<file path="config.mk">
export PLATFORM = asap7
export DESIGN_NAME = xbar_master_port
export DESIGN_NICKNAME = d
export VERILOG_FILES = /design/src/rtl/xbar_pkg.sv /design/src/rtl/xbar_addr_dec.sv /design/src/rtl/xbar_master_port.sv
export SDC_FILE = /design/constraint.sdc
export NUM_CORES = 1
export LEC_CHECK = 0
export ABC_AREA = 0
export BUFFER_PORTS_ARGS = -buffer_cell BUFx4_ASAP7_75t_R
export CORE_UTILIZATION = 55
export CORNER = BC
export CTS_BUF_LIST = BUFx8_ASAP7_75t_R BUFx16f_ASAP7_75t_R
export DETAILED_ROUTE_END_ITERATION = 12
export PLACE_DENSITY = 0.88
export RECOVER_POWER = 50
export SYNTH_ARGS = -nofsm -noshare
export SYNTH_HDL_FRONTEND = slang
export SYNTH_SLANG_ARGS = --single-unit
</file>
<file path="constraint.sdc">
# times in ps, capacitances in fF
create_clock -name iClk -period 430 [get_ports iClk]
set_input_delay 86 -clock iClk [delete_from_list [all_inputs] [get_ports iClk]]
set_output_delay 86 -clock iClk [all_outputs]
set_load 2 [all_outputs]
</file>
<file path="src/rtl/xbar_pkg.sv">
// Shared types for the crossbar master port: FSM encoding and width helpers.
package xbar_pkg;

  typedef enum logic [1:0] {
    IDLE = 2'd0,
    WAIT = 2'd1,
    RESP = 2'd2
  } xbar_state_t;

  localparam int XBAR_NS_MIN = 2;
  localparam int XBAR_NS_MAX = 16;

  function automatic int xbar_idx_w(input int ns);
    return (ns > 1) ? $clog2(ns) : 1;
  endfunction

endpackage

</file>
<file path="src/rtl/xbar_addr_dec.sv">
// Slave-index decode: index field, one-hot select and range flag.
module xbar_addr_dec
  import xbar_pkg::*;
#(
  parameter int NS      = 4,
  parameter int AW      = 12,
  parameter int SLV_LSB = 0,
  parameter int IW      = xbar_idx_w(NS)
) (
  input  logic [AW-1:0] addr,
  output logic [IW-1:0] idx,
  output logic [NS-1:0] onehot,
  output logic          in_range
);

  logic unused_addr;

  assign idx         = addr[SLV_LSB +: IW];
  assign in_range    = 32'(idx) < NS;
  assign unused_addr = ^addr;

  always_comb begin
    onehot = '0;
    for (int i = 0; i < NS; i++) begin
      onehot[i] = in_range && (idx == IW'(i));
    end
  end

endmodule

</file>
<file path="src/rtl/xbar_master_port.sv">
// Crossbar master port: routes one request to a slave and returns its ack.
// Optional ack-wait timeout is enabled by defining XBAR_MST_TIMEOUT_EN.
module xbar_master_port
  import xbar_pkg::*;
#(
  parameter int NS      = 4,
  parameter int CMD_W   = 1,
  parameter int AW      = 12,
  parameter int DW      = 32,
  parameter int SW      = 4,
  parameter int SLV_LSB = 0,
  parameter int TIMEOUT = 256
) (
  input  logic             iClk,
  input  logic             iRst,
  input  logic             iMstReq,
  input  logic [CMD_W-1:0] iMstCmd,
  input  logic [AW-1:0]    iMstAddr,
  input  logic [SW-1:0]    iMstSel,
  input  logic [DW-1:0]    iMstWData,
  output logic             oMstAck,
  output logic [DW-1:0]    oMstRData,
  output logic             oMstErr,
  output logic             oBusy,
  output logic [NS-1:0]    oSlvReq,
  output logic [CMD_W-1:0] oSlvCmd,
  output logic [AW-1:0]    oSlvAddr,
  output logic [SW-1:0]    oSlvSel,
  output logic [DW-1:0]    oSlvWData,
  input  logic [NS-1:0]    iSlvAck,
  input  logic [NS*DW-1:0] iSlvRData
);

  localparam int IW = xbar_idx_w(NS);

  xbar_state_t   state_q, state_d;
  logic [IW-1:0] idx, idx_q;
  logic [NS-1:0] onehot;
  logic          in_range;
  logic          sel_ack;
  logic          tmo;

  xbar_addr_dec #(
    .NS      (NS),
    .AW      (AW),
    .SLV_LSB (SLV_LSB),
    .IW      (IW)
  ) u_dec (
    .addr     (iMstAddr),
    .idx      (idx),
    .onehot   (onehot),
    .in_range (in_range)
  );

  // oSlvReq is one-hot on idx_q, so masking avoids a second decode
  assign sel_ack = |(iSlvAck & oSlvReq);

`ifdef XBAR_MST_TIMEOUT_EN
  localparam int CW = $clog2(TIMEOUT + 1);

  logic [CW-1:0] tmo_cnt;

  always_ff @(posedge iClk or posedge iRst) begin
    if (iRst) begin
      tmo_cnt <= '0;
    end else if (state_q != WAIT) begin
      tmo_cnt <= '0;
    end else begin
      tmo_cnt <= tmo_cnt + 1'b1;
    end
  end

  assign tmo = (state_q == WAIT) && (tmo_cnt == CW'(TIMEOUT - 1));
`else
  localparam int unused_timeout = TIMEOUT;

  assign tmo = 1'b0;
`endif

  always_ff @(posedge iClk or posedge iRst) begin
    if (iRst) begin
      state_q <= IDLE;
    end else begin
      state_q <= state_d;
    end
  end

  always_comb begin
    state_d = state_q;
    unique case (state_q)
      IDLE: if (iMstReq) state_d = in_range ? WAIT : RESP;
      WAIT: if (sel_ack || tmo) state_d = RESP;
      RESP: state_d = IDLE;
      default: state_d = IDLE;
    endcase
  end

  always_ff @(posedge iClk or posedge iRst) begin
    if (iRst) begin
      idx_q     <= '0;
      oSlvReq   <= '0;
      oSlvCmd   <= '0;
      oSlvAddr  <= '0;
      oSlvSel   <= '0;
      oSlvWData <= '0;
      oMstErr   <= 1'b0;
      oMstRData <= '0;
    end else begin
      unique case (1'b1)
        (state_q == IDLE) && iMstReq: begin
          idx_q     <= idx;
          oSlvReq   <= onehot;
          oSlvCmd   <= iMstCmd;
          oSlvAddr  <= iMstAddr;
          oSlvSel   <= iMstSel;
          oSlvWData <= iMstWData;
          oMstErr   <= !in_range;
          oMstRData <= '0;
        end
        // ack outranks a timeout landing in the same cycle
        (state_q == WAIT) && sel_ack: begin
          oSlvReq   <= '0;
          oMstErr   <= 1'b0;
          oMstRData <= iSlvRData[int'(idx_q)*DW +: DW];
        end
        (state_q == WAIT) && tmo: begin
          oSlvReq   <= '0;
          oMstErr   <= 1'b1;
          oMstRData <= '0;
        end
        default: ;
      endcase
    end
  end

  assign oMstAck = (state_q == RESP);
  assign oBusy   = (state_q != IDLE);

endmodule

</file>
# Yosys cells after proc, flatten, opt, wreduce, memory -nomap -nowiden

Cells that the tools add are included.

Bits in registers: 89
Input port bits: 184
Output and inout port bits: 88

Equal/unequal tests: 7
Shifts and indexed selects: 1
Mux-type cells: 5
Bitwise operators: 1
Reduce and logical (&&, ||, !) cells: 8

Operators by type and width:

| cell                                                                  | count |
|---|---|
| 128-bit by 8-bit variable part select with 32-bit output              | 1 |
| 32-bit case mux with 2 select lines                                   | 1 |
| 4-bit case mux with 2 select lines                                    | 1 |
| 2-bit equality test, second input constant                            | 3 |
| 4-bit bitwise AND                                                     | 1 |
| 2-bit by 1-bit equality test with 1-bit output, second input constant | 2 |
| 2-bit zero test                                                       | 2 |
| 2-bit two-way mux                                                     | 2 |
| 2-bit != test, second input constant                                  | 2 |
| 2-bit case mux with 2 select lines                                    | 1 |
| 2-bit nonzero test                                                    | 2 |
| 4-bit OR reduction                                                    | 1 |
| 1-bit logical AND                                                     | 2 |
| 2-bit AND reduction                                                   | 1 |

# Longest topological paths before layout

Gate-level depths: netlist (run 1).

Depth in word-level cells: 4
Gate-level depth with buffers: 6

# By module

Synthesis (run 1) repeated with hierarchy kept, for this count alone.

Cell total of the unflattened synthesis: 592
Area, all modules: 87.334 sq um

Modules (own cells, without submodules):

| module           | times used | cells an instance | area each (sq um) |
|---|---|---|---|
| xbar_master_port | 1          | 583               | 86.605 |
| xbar_addr_dec    | 1          | 9                 | 0.729 |

# Worst setup path before layout (run 1)

Ideal clock, no wire load.

Path kind: in2reg
Start point: in iSlvAck[0]
End point: reg oMstRData[10]
Arrival time: 172.0 ps
Data required time: 415.3 ps
Path slack: 243.4 ps
Cell stages on the path: 5
Path buffers: 1
Path through: AOI22x1 -> AO21x2 -> INVx4 -> BUFx3 -> OA21x2

Cells in the longest elaborated chain, start to end: 4

Ends and longest elaborated chain:

| element                                                                   | line                    | RTL |
|---|---|---|
| start: declaration                                                        | xbar_master_port.sv:30  | `input logic [NS-1:0] iSlvAck,` |
| 4-bit bitwise AND *                                                       | xbar_master_port.sv:56  | `assign sel_ack = \|(iSlvAck & oSlvReq);` |
| 4-bit OR reduction *                                                      | xbar_master_port.sv:56  |  |
| 1-bit logical AND *                                                       | xbar_master_port.sv:121 | `(state_q == WAIT) && sel_ack: begin` |
| 32-bit case mux with 2 select lines or 2-bit nonzero test (tied branches) | n/a                     |  |
| end signal: assignment                                                    | xbar_master_port.sv:124 | `oMstRData <= iSlvRData[int'(idx_q)*DW +: DW];` |
| end: declaration                                                          | xbar_master_port.sv:22  | `output logic [DW-1:0] oMstRData,` |

Every way passes the cells marked *; elsewhere a longest branch is shown, timed or not.
A chain may end at the register's enable or synchronous reset.

# Final worst setup path (run 1)

Start point: reg oSlvAddr[0]
End point: out oSlvAddr[0]

RTL lines:

| element                  | line                    | RTL |
|---|---|---|
| start: declaration       | xbar_master_port.sv:27  | `output logic [AW-1:0] oSlvAddr,` |
| start signal: assignment | xbar_master_port.sv:114 | `oSlvAddr <= iMstAddr;` |

No word-level cell between the ends.

==> impl_results.md, run 1 <==
- Gr ovfl total: 0
- CP Data Arrival Time: 217 ps
- M4 WL: 347 um
- DRT Pass-1 Iters: 7
- Wire per inst: 2.020 um
- Dpl ws: 162.9 ps
- Crit-path max FO: 34
- Post-CTS setup buffer count: 0
- Post-CTS Hold Buffers: 0
- Layout cell share with drive strength beyond 1: 66.15%
- Routing usage on M2: 25.72%
- Status: finished clean
- Num CTS Buffers: 9
- PnR worst setup slack: 126.9 ps
- Sinks on Clock Net: 87
- Mapped Avg Cell Area: 0.1551 um2
- CTS Buffer Depth: 2
- WL M2: 687 um
- Chip width: 14.69 um
- Final non-filler cell total: 990
- Critical Path Start Type: register
- M3 Use GR: 20.08%
- Worst Hold Class: register to register
- Largest net degree at the start of global routing: 84
- M4 usage: 5.732%
- Final GP Congestion: 0.6031
- Slew @ Worst Pin: 219.6 ps
- Placed Area: 116.4 um2
- CTS tree: built
- Relative slew slack: 31.36%
- Clk_skew: 2.432 ps
- Reg clk slew, reported paths: 13 ps
- Via count: 6420
- VDD IR max: 6.944 mV
- Synth warn: 1
- Post-synth cell types: 31
- Placed Instances: 974
- Synth-to-layout area growth: 33.75%
- Vias per cell: 6.485
- Most common cell after layout, fill and taps aside: BUFx4
- Initial Utilization: 56.44%
- GR peak layer: M2
- Final clock period utilization by the worst path: 70.49%
- Routed WL: 2000 um
- Final slew viol count: 0
- Cell count after synthesis: 571
- H-tree depth: 3
- Post-route cell area: 118.5 um2
- Crit. End Element: primary output
- Leakage: 66.44 nW
- CP required: 344 ps
- Worst skew pair latency: 41 ps
- Die area: 215.8 um2
- GRT Total Usage: 11.28%
- Max-cap violation count: 0
- Highest clock rate: 3.299 GHz
- Initial DRC Count: 164
- Final min period: 303.1 ps
- Unrepaired setup endpoints after global routing: no
- Post-synthesis sequential element count: 87
- Root buffer cell: BUFx8
- I/O pins: 272
- Final ANT Viol Nets: 0
- Register area share after synthesis: 37.23%
- DP HPWL: 1584 um
- Final Hold Fails: 0
- Die Y: 14.69 um
- Setup TNS: 0 ps
- First-pass GRT wire length: 3127 um
- Most frequent cells in the layout: 270 x BUFx4, 87 x DFFASRHQNx1, 87 x TIEHIx1, 83 x INVx1, 82 x OA21x2
- Vias in the first global route: 6242
- Antenna Cells: 0
- Core area: 156.9 um2
- # rows: 46
- PortBufs: 270
- Pwr dens: 18850 nW/um2
- CP Class: register to primary output
- Routed length on M3: 843 um
- Final Setup Violations: 0
- DRC: 0
- Post-CTS Resized: 0
- Final Core Density: 75.48%
- Synthesized cell area: 88.57 um2
- Post-layout nets: 1077
==> routing by layer <==
layer / up-vias / share of wire [%]
M1: 2453 / -
M2: 3307 / 34
M3: 548 / 42
M4: 112 / 17
M5: 0 / 6.1
M6: 0 / 0
M7: - / 0
==> cell families (layout without fill, tap and decap cells) <==
family,after synthesis,count (layout),share of synthesized area [%]
AO/OA/AOI/OAI,184,184,32.38
flip-flops,87,87,37.23
buffers and inverters,140,381,12.13
other,2,88,0.09877
AND/OR/NAND/NOR,158,158,18.16
==> per-stage QoR <==
stage | power (mW) | hold slack (ps)
floorplan | 1.767 | 53.52
global placement | 2.004 | 48.91
detailed placement | 2.025 | 48.85
CTS | 2.235 | 49.45
global route | 2.306 | 50.55
finish | 2.233 | 49.04
==> report_power, final <==
group          internal, mW  switching [mW]
clock network         0.102           0.109
registers             0.523          0.0551
logic                 0.811           0.633
total                  1.44           0.797
==> cell usage after synthesis (all sizes together) <==
| library cell | instances | area share (%) |
|---|---|---|
| AND3 | 2 | 0.20 |
| OA21 | 82 | 9.4 |
| AO211 | 64 | 17 |
| BUF | 50 | 7.4 |
| DFFASRHQN | 87 | 37 |
| TIELO | 1 | 0.049 |
| INV | 90 | 4.7 |
| NAND2 | 4 | 0.46 |
| AND2 | 99 | 12 |
| AO221 | 32 | 5.3 |
| NAND3 | 1 | 0.33 |
| AO21 | 2 | 0.21 |
| AO32 | 2 | 0.26 |
| TIEHI | 1 | 0.049 |
| AOI22 | 2 | 0.33 |
| OR2 | 48 | 4.7 |
| OR3 | 1 | 0.099 |
| NOR2 | 2 | 0.20 |
| AND4 | 1 | 0.12 |
==> flip-flops by register name, indices dropped and copies added (netlist names) <==
name       count
oSlvSel        4
state_q        2
oSlvReq        4
oSlvCmd        1
oMstRData     32
oSlvAddr      12
oSlvWData     32
==> cell type report <==
| class | count | area, um2 |
|---|---|---|
| multi-input combinational | 342 | 44.76 |
| fill | 732 | 38.48 |
| sequential | 87 | 32.98 |
| timing repair buffer | 275 | 27.98 |
| inverter | 90 | 4.155 |
| tie | 88 | 3.849 |
| tap | 92 | 2.683 |
| clock buffer | 9 | 1.575 |
| clock inverter | 7 | 0.4811 |
==> worst max-delay path: stages (launching register included) <==
cell and delay [ps]:
DFFASRHQNx1 41, BUFx3 37, INVx3 50, BUFx4 39
==> worst paths after layout <==
path | from | to | slack [ps] | depth (start not counted)
max | oSlvAddr[0] | oSlvAddr[0] | 127 | 3
min | oSlvWData[5] | oSlvWData[5] | 49 | 2
max reg2reg | oSlvAddr[1] | oMstRData[22] | 176 | 5
min reg2reg | oSlvWData[5] | oSlvWData[5] | 49 | 2
max in group asynchronous | iRst | oSlvWData[10] | 186 | 3
min in group asynchronous | iRst | oSlvAddr[8] | 94 | 2
(Power assumes the default switching activity.)
==> run 2, diff against run 1 <==
--- a/config.mk
+++ b/config.mk
@@ -7,11 +7,11 @@
 export LEC_CHECK = 0
 export ABC_AREA = 0
 export BUFFER_PORTS_ARGS = -buffer_cell BUFx4_ASAP7_75t_R
-export CORE_UTILIZATION = 55
+export CORE_UTILIZATION = 51
 export CORNER = BC
 export CTS_BUF_LIST = BUFx8_ASAP7_75t_R BUFx16f_ASAP7_75t_R
 export DETAILED_ROUTE_END_ITERATION = 12
-export PLACE_DENSITY = 0.88
+export PLACE_DENSITY = 0.83
 export RECOVER_POWER = 50
 export SYNTH_ARGS = -nofsm -noshare
 export SYNTH_HDL_FRONTEND = slang
==> constraint.sdc (replaced) <==
# times in ps, capacitances in fF
create_clock -name iClk -period 310 [get_ports iClk]
set_input_delay 62 -clock iClk [delete_from_list [all_inputs] [get_ports iClk]]
set_output_delay 62 -clock iClk [all_outputs]
set_load 2 [all_outputs]
==> impl_results.md, run 2 (synthesis gave the netlist of run 1 again) <==
- Worst Hold Class: input pin to register
- Post-CTS Hold Buffers: 0 (unchanged)
- Leakage: 67.62 nW (+1.8%)
- Final slew viol count: 0 (unchanged)
- Initial DRC Count: 188 (+15%)
- Final Hold Fails: 0 (unchanged)
- Crit-path max FO: 35 (+2.9%)
- CTS Buffer Depth: 2 (unchanged)
- Post-CTS Resized: 0 (unchanged)
- DRT Pass-1 Iters: 4 (-3)
- I/O pins: 272 (unchanged)
- Reg clk slew, reported paths: 16 ps (+3 ps)
- First-pass GRT wire length: 3235 um (+3.5%)
- Num CTS Buffers: 9 (unchanged)
- Via count: 6541 (+1.9%)
- Clock Power Share: 10.5% (+1.0 points)
- Slew @ Worst Pin: 257.5 ps (+37.89 ps)
- Design internal power: 2.026 mW (+41%)
- Post-CTS setup buffer count: 0 (unchanged)
- Placed Area: 117.3 um2 (+0.78%)
- Unrepaired setup endpoints after global routing: no
- CP Class: register to primary output
- Chip width: 15.18 um (+3.3%)
- Core area: 170.1 um2 (+8.4%)
- Gate power share: 64.1% (-0.6 points)
- VDD IR max: 7.012 mV (+0.98%)
- Layout cell share with drive strength beyond 1: 66.52% (+0.37 points)
- Power Total: 3.151 mW (+41%)
- Root buffer cell: BUFx8
- Layout filler cell count: 852 (+16%)
- Status: finished clean
- Final non-filler cell total: 1001 (+1.1%)
- Pwr dens: 26330 nW/um2 (+40%)
- Placed Instances: 985 (+1.1%)
- Clk_skew: 4.095 ps (+1.663 ps)
- Initial Utilization: 52.08% (-4.4 points)
- Setup TNS: 0 ps (unchanged)
- Sinks on Clock Net: 87 (unchanged)
- Vias in the first global route: 6315 (+1.2%)
- PortBufs: 270 (unchanged)
- Max-cap violation count: 0 (unchanged)
- Worst hold margin: 42.71 ps (-6.334 ps)
- DRC: 0 (unchanged)
- Post-route cell area: 119.7 um2 (+1.0%)
- Final clock period utilization by the worst path: 76.66%
- GRT Total Usage: 10.94% (-0.34 points)
- Synth-to-layout area growth: 35.11%
- Die area: 230.4 um2 (+6.8%)
- Highest clock rate: 4.208 GHz
- Final Setup Violations: 0 (unchanged)
- Final ANT Viol Nets: 0 (unchanged)
- DP HPWL: 1621 um (+2.3%)
- Gr ovfl total: 0 (unchanged)
- Worst skew pair latency: 42 ps (+2 ps)
- Register share of total power: 25.4% (-0.5 points)
- Antenna Cells: 0 (unchanged)
- Sw Ratio: 35.72% (about the same)
- Die Y: 15.18 um (+3.3%)
- NetSw: 1.126 mW (+41%)
- Crit. End Element: primary output
- Final GP Congestion: 0.5929 (-1.7%)
- Relative slew slack: 19.52% (-12 points)
- CTS tree: built
- Critical Path Start Type: register
- # rows: 48 (+4.3%)
- Vias per cell: 6.534 (+0.77%)
- Most frequent cells in the layout: 270 x BUFx4, 87 x DFFASRHQNx1, 87 x TIEHIx1, 82 x INVx1, 82 x OA21x2
- Post-layout nets: 1084 (+0.65%)
- CP Data Arrival Time: 176 ps (-41 ps)
- Largest net degree at the start of global routing: 65 (-23%)
- Most common cell after layout, fill and taps aside: BUFx4
- Biggest regs: oMstRData (32), oSlvWData (32), oSlvAddr (12)
- Final min period: 237.6 ps
- CP required: 248 ps (-96 ps)
- Wire per inst: 2.082 um (+3.1%)
- H-tree depth: 3 (unchanged)
- Routed WL: 2084 um (+4.2%)
run 2: changes by cell type in the layout (fill, tap and decap cells not counted):
cell and delta:
INVx1 -1, INVx4 +1, INVx2 -2, BUFx6f +3, INVx3 -2, INVx5 +2
BUFx2 +2, BUFx8 +2, BUFx3 +2
run 2: per-layer routing:
| layer | track usage, % | vias to the layer above | routed length (um) |
|---|---|---|---|
| M7 | 0 | - | 0 |
| M6 | 0 | 0 | 0 |
| M5 | 3.734 | 0 | 104 |
| M4 | 6.314 | 117 | 350 |
| M3 | 19.41 | 525 | 896 |
| M2 | 24.76 | 3432 | 733 |
| M1 | - | 2467 | - |
run 2: power groups by stage:
stage               Clock, mW  Sequential, mW  Combinational [mW]
finish                  0.332           0.801                2.02
global route            0.345           0.809                2.10
floorplan                   0           0.803                1.65
global placement            0           0.809                2.01
detailed placement          0           0.813                2.02
CTS                     0.334           0.802                2.02
run 2: path summary, 6_finish.rpt:
path	start	to	slack (ps)	depth (start not counted)
worst max register to register	oSlvAddr[1]	oMstRData[14]	75	5
worst min register to register	oSlvAddr[2]	oSlvAddr[2]	49	2
worst min-delay path	iMstAddr[0]	oSlvReq[1]	43	2
max in group asynchronous	iRst	oMstRData[27]	119	3
worst max-delay path	oSlvAddr[1]	oSlvAddr[1]	72	2
min in group asynchronous	iRst	oSlvWData[24]	87	2
run 2: final cells by class:
cell class,count,area [um2],share of cell area (%)
timing repair buffer,282,28.74,24.01
multi-input combinational,342,44.76,37.40
inverter,90,4.155,3.472
clock buffer,11,1.925,1.608
clock inverter,5,0.4666,0.3899
tie,88,3.849,3.216
sequential,87,32.98,27.56
tap,96,2.799,2.339
run 2: worst max-delay path, stage by stage, from the launching register on:
cell         delay, ps
DFFASRHQNx1         49
INVx3               40
BUFx4               35
run 2: through the flow:
stage                     worst slack [ps]  util (%)
after floorplan                      89.76         -
after global placement               93.78     69.00
after detailed placement             94.19     69.00
after CTS                            74.99     70.40
after global routing                 68.65     70.37
final                                72.36     70.37
==> run 3, diff against run 2 <==
==> constraint.sdc (replaced) <==
# times in ps, capacitances in fF
create_clock -name iClk -period 240 [get_ports iClk]
set_input_delay 48 -clock iClk [delete_from_list [all_inputs] [get_ports iClk]]
set_output_delay 48 -clock iClk [all_outputs]
set_load 2 [all_outputs]
==> impl_results.md, run 3 (synthesis gave the netlist of run 1 again) <==
- Largest net degree at the start of global routing: 47 (-28%)
- Vias per cell: 6.464 (-1.1%)
- GR peak layer: M2
- Slowest CP cell: DFFASRHQNx1
- Die Y: 15.18 um (unchanged)
- Worst Hold Class: input pin to register
- Sequential cell area: 32.98 um2 (unchanged)
- Buf+Inv Stages, Crit Path: 3 (+1)
- Critical path's top delay family: buffers and inverters
- Critical Path Start Type: register
- M3 Use GR: 18.89% (-0.52 points)
- Via count: 6503 (-0.58%)
- Worst skew pair latency: 41 ps (about the same)
- Vias in the first global route: 6247 (-1.1%)
- Worst path cell trace: INVx3 -> BUFx6f -> BUFx4
- DRC: 0 (unchanged)
- Final non-filler cell total: 1006 (+0.50%)
- First-pass GRT wire length: 3142 um (-2.9%)
- CP required: 192 ps (-56 ps)
- Max-cap violation count: 0 (unchanged)
- PortBufs: 270 (unchanged)
- Reg clk slew, reported paths: 13 ps (-3 ps)
- Post-CTS Hold Buffers: 0 (unchanged)
- Most common cell after layout, fill and taps aside: BUFx4
- R2R cell count: 5 (unchanged)
- Chip width: 15.18 um (unchanged)
- Slew @ Worst Pin: 161.9 ps (-95.59 ps)
- DRT Pass-1 Iters: 5 (+1)
- # rows: 48 (unchanged)
- Clk_skew: 2.819 ps (-1.276 ps)
- Final clock period utilization by the worst path: 97.26%
- Crit-path max FO: 46 (+31%)
- Routed WL: 2044 um (-1.9%)
- Routing usage on M2: 23.47% (-1.3 points)
- Unrepaired setup endpoints after global routing: no
- H-tree depth: 3 (unchanged)
- Pwr dens: 33600 nW/um2 (+28%)
- Setup TNS: 0 ps (unchanged)
- CTS Buffer Depth: 2 (unchanged)
- Final Setup Violations: 0 (unchanged)
- Biggest regs: oMstRData (32), oSlvWData (32), oSlvAddr (12)
- Hold Crit Depth: 2 (unchanged)
- DP HPWL: 1614 um (-0.47%)
- Num CTS Buffers: 9 (unchanged)
- VDD IR max: 8.638 mV (+23%)
- Layout cell share with drive strength beyond 1: 66.48% (about the same)
- Post-CTS Resized: 0 (unchanged)
- GRT Total Usage: 10.64% (-0.30 points)
- Crit. End Element: primary output
- Final Hold Fails: 0 (unchanged)
- Final min period: 233.4 ps
- Layout filler cell count: 836 (-1.9%)
- Root buffer cell: BUFx8
- Post-layout nets: 1089 (+0.46%)
- Relative slew slack: 49.39% (+30 points)
- Final slew viol count: 0 (unchanged)
- I/O pins: 272 (unchanged)
- CTS tree: built
- Final ANT Viol Nets: 0 (unchanged)
- Power Total: 4.029 mW (+28%)
- Core area: 170.1 um2 (unchanged)
- Worst hold margin: 29.18 ps (-13.53 ps)
- Status: finished clean
- Final GP Congestion: 0.5716 (-3.6%)
- Multi-input logic area: 44.76 um2 (unchanged)
- Placed Instances: 990 (+0.51%)
- CP Data Arrival Time: 185 ps (+10 ps)
- Gr ovfl total: 0 (unchanged)
- Die area: 230.4 um2 (unchanged)
- Leakage: 67.78 nW (+0.24%)
- Most frequent cells in the layout: 270 x BUFx4, 87 x DFFASRHQNx1, 87 x TIEHIx1, 84 x INVx1, 82 x OA21x2
- Crit. path cell count: 3 (+1)
- Antenna Cells: 0 (unchanged)
- Synth-to-layout area growth: 35.39%
- Sinks on Clock Net: 87 (unchanged)
- Crit-path max cell delay: 55 ps (+6 ps)
- M4 usage: 6.452% (+0.14 points)
- Initial Utilization: 52.08% (unchanged)
- CP Class: register to primary output
- Initial DRC Count: 205 (+9.0%)
- Wire per inst: 2.032 um (-2.4%)
- Post-CTS setup buffer count: 0 (unchanged)
- Highest clock rate: 4.284 GHz
-- run 3: worst paths after layout --
path                                    from  slack (ps)       endpoint
worst min register to register  oSlvWData[4]          49   oSlvWData[4]
worst max register to register   oSlvAddr[1]          42  oMstRData[27]
worst min-delay path             iMstAddr[0]          29     oSlvReq[1]
worst max-delay path             oSlvAddr[1]           7    oSlvAddr[1]
max in group asynchronous               iRst          86    oSlvAddr[3]
min in group asynchronous               iRst          52  oSlvWData[30]
-- run 3: worst reg2reg max path, stage by stage (launching register included) --
cell,delay (ps)
DFFASRHQNx1,55
INVx3,12
BUFx6f,25
AO211x2,54
AO221x1,20
OA21x2,17
-- run 3: cell type report --
type / count / area share, %
tap: 96 / 2.334
clock inverter: 7 / 0.4134
clock buffer: 9 / 1.313
sequential: 87 / 27.50
inverter: 90 / 3.465
tie: 88 / 3.210
multi-input combinational: 342 / 37.33
timing repair buffer: 287 / 24.44
-- run 3: stage by stage --
| stage | utilization (%) | instance area [um2] | setup WS (ps) |
|---|---|---|---|
| CTS | 70.61 | 120.1 | 11.20 |
| detailed placement | 69.39 | 118.0 | 52.34 |
| finish | 70.52 | 119.9 | 6.580 |
| global placement | 69.39 | 118.0 | 52.72 |
| floorplan | - | 92.34 | 33.76 |
| global route | 70.52 | 119.9 | 1.864 |
-- run 3: where the power goes --
group | switching (mW) | total [mW] | internal [mW]
Sequential | 0.102 | 1.04 | 0.936
Clock | 0.197 | 0.381 | 0.183
Combinational | 1.15 | 2.61 | 1.46
Total | 1.45 | 4.03 | 2.58
-- run 3: routing by layer --
layer | share of wire (%) | vias up | routed length, um
M3 | 43 | 512 | 875
M7 | 0 | - | 0
M4 | 16 | 121 | 335
M1 | - | 2477 | -
M2 | 35 | 3393 | 722
M5 | 5.4 | 0 | 110
M6 | 0 | 0 | 0
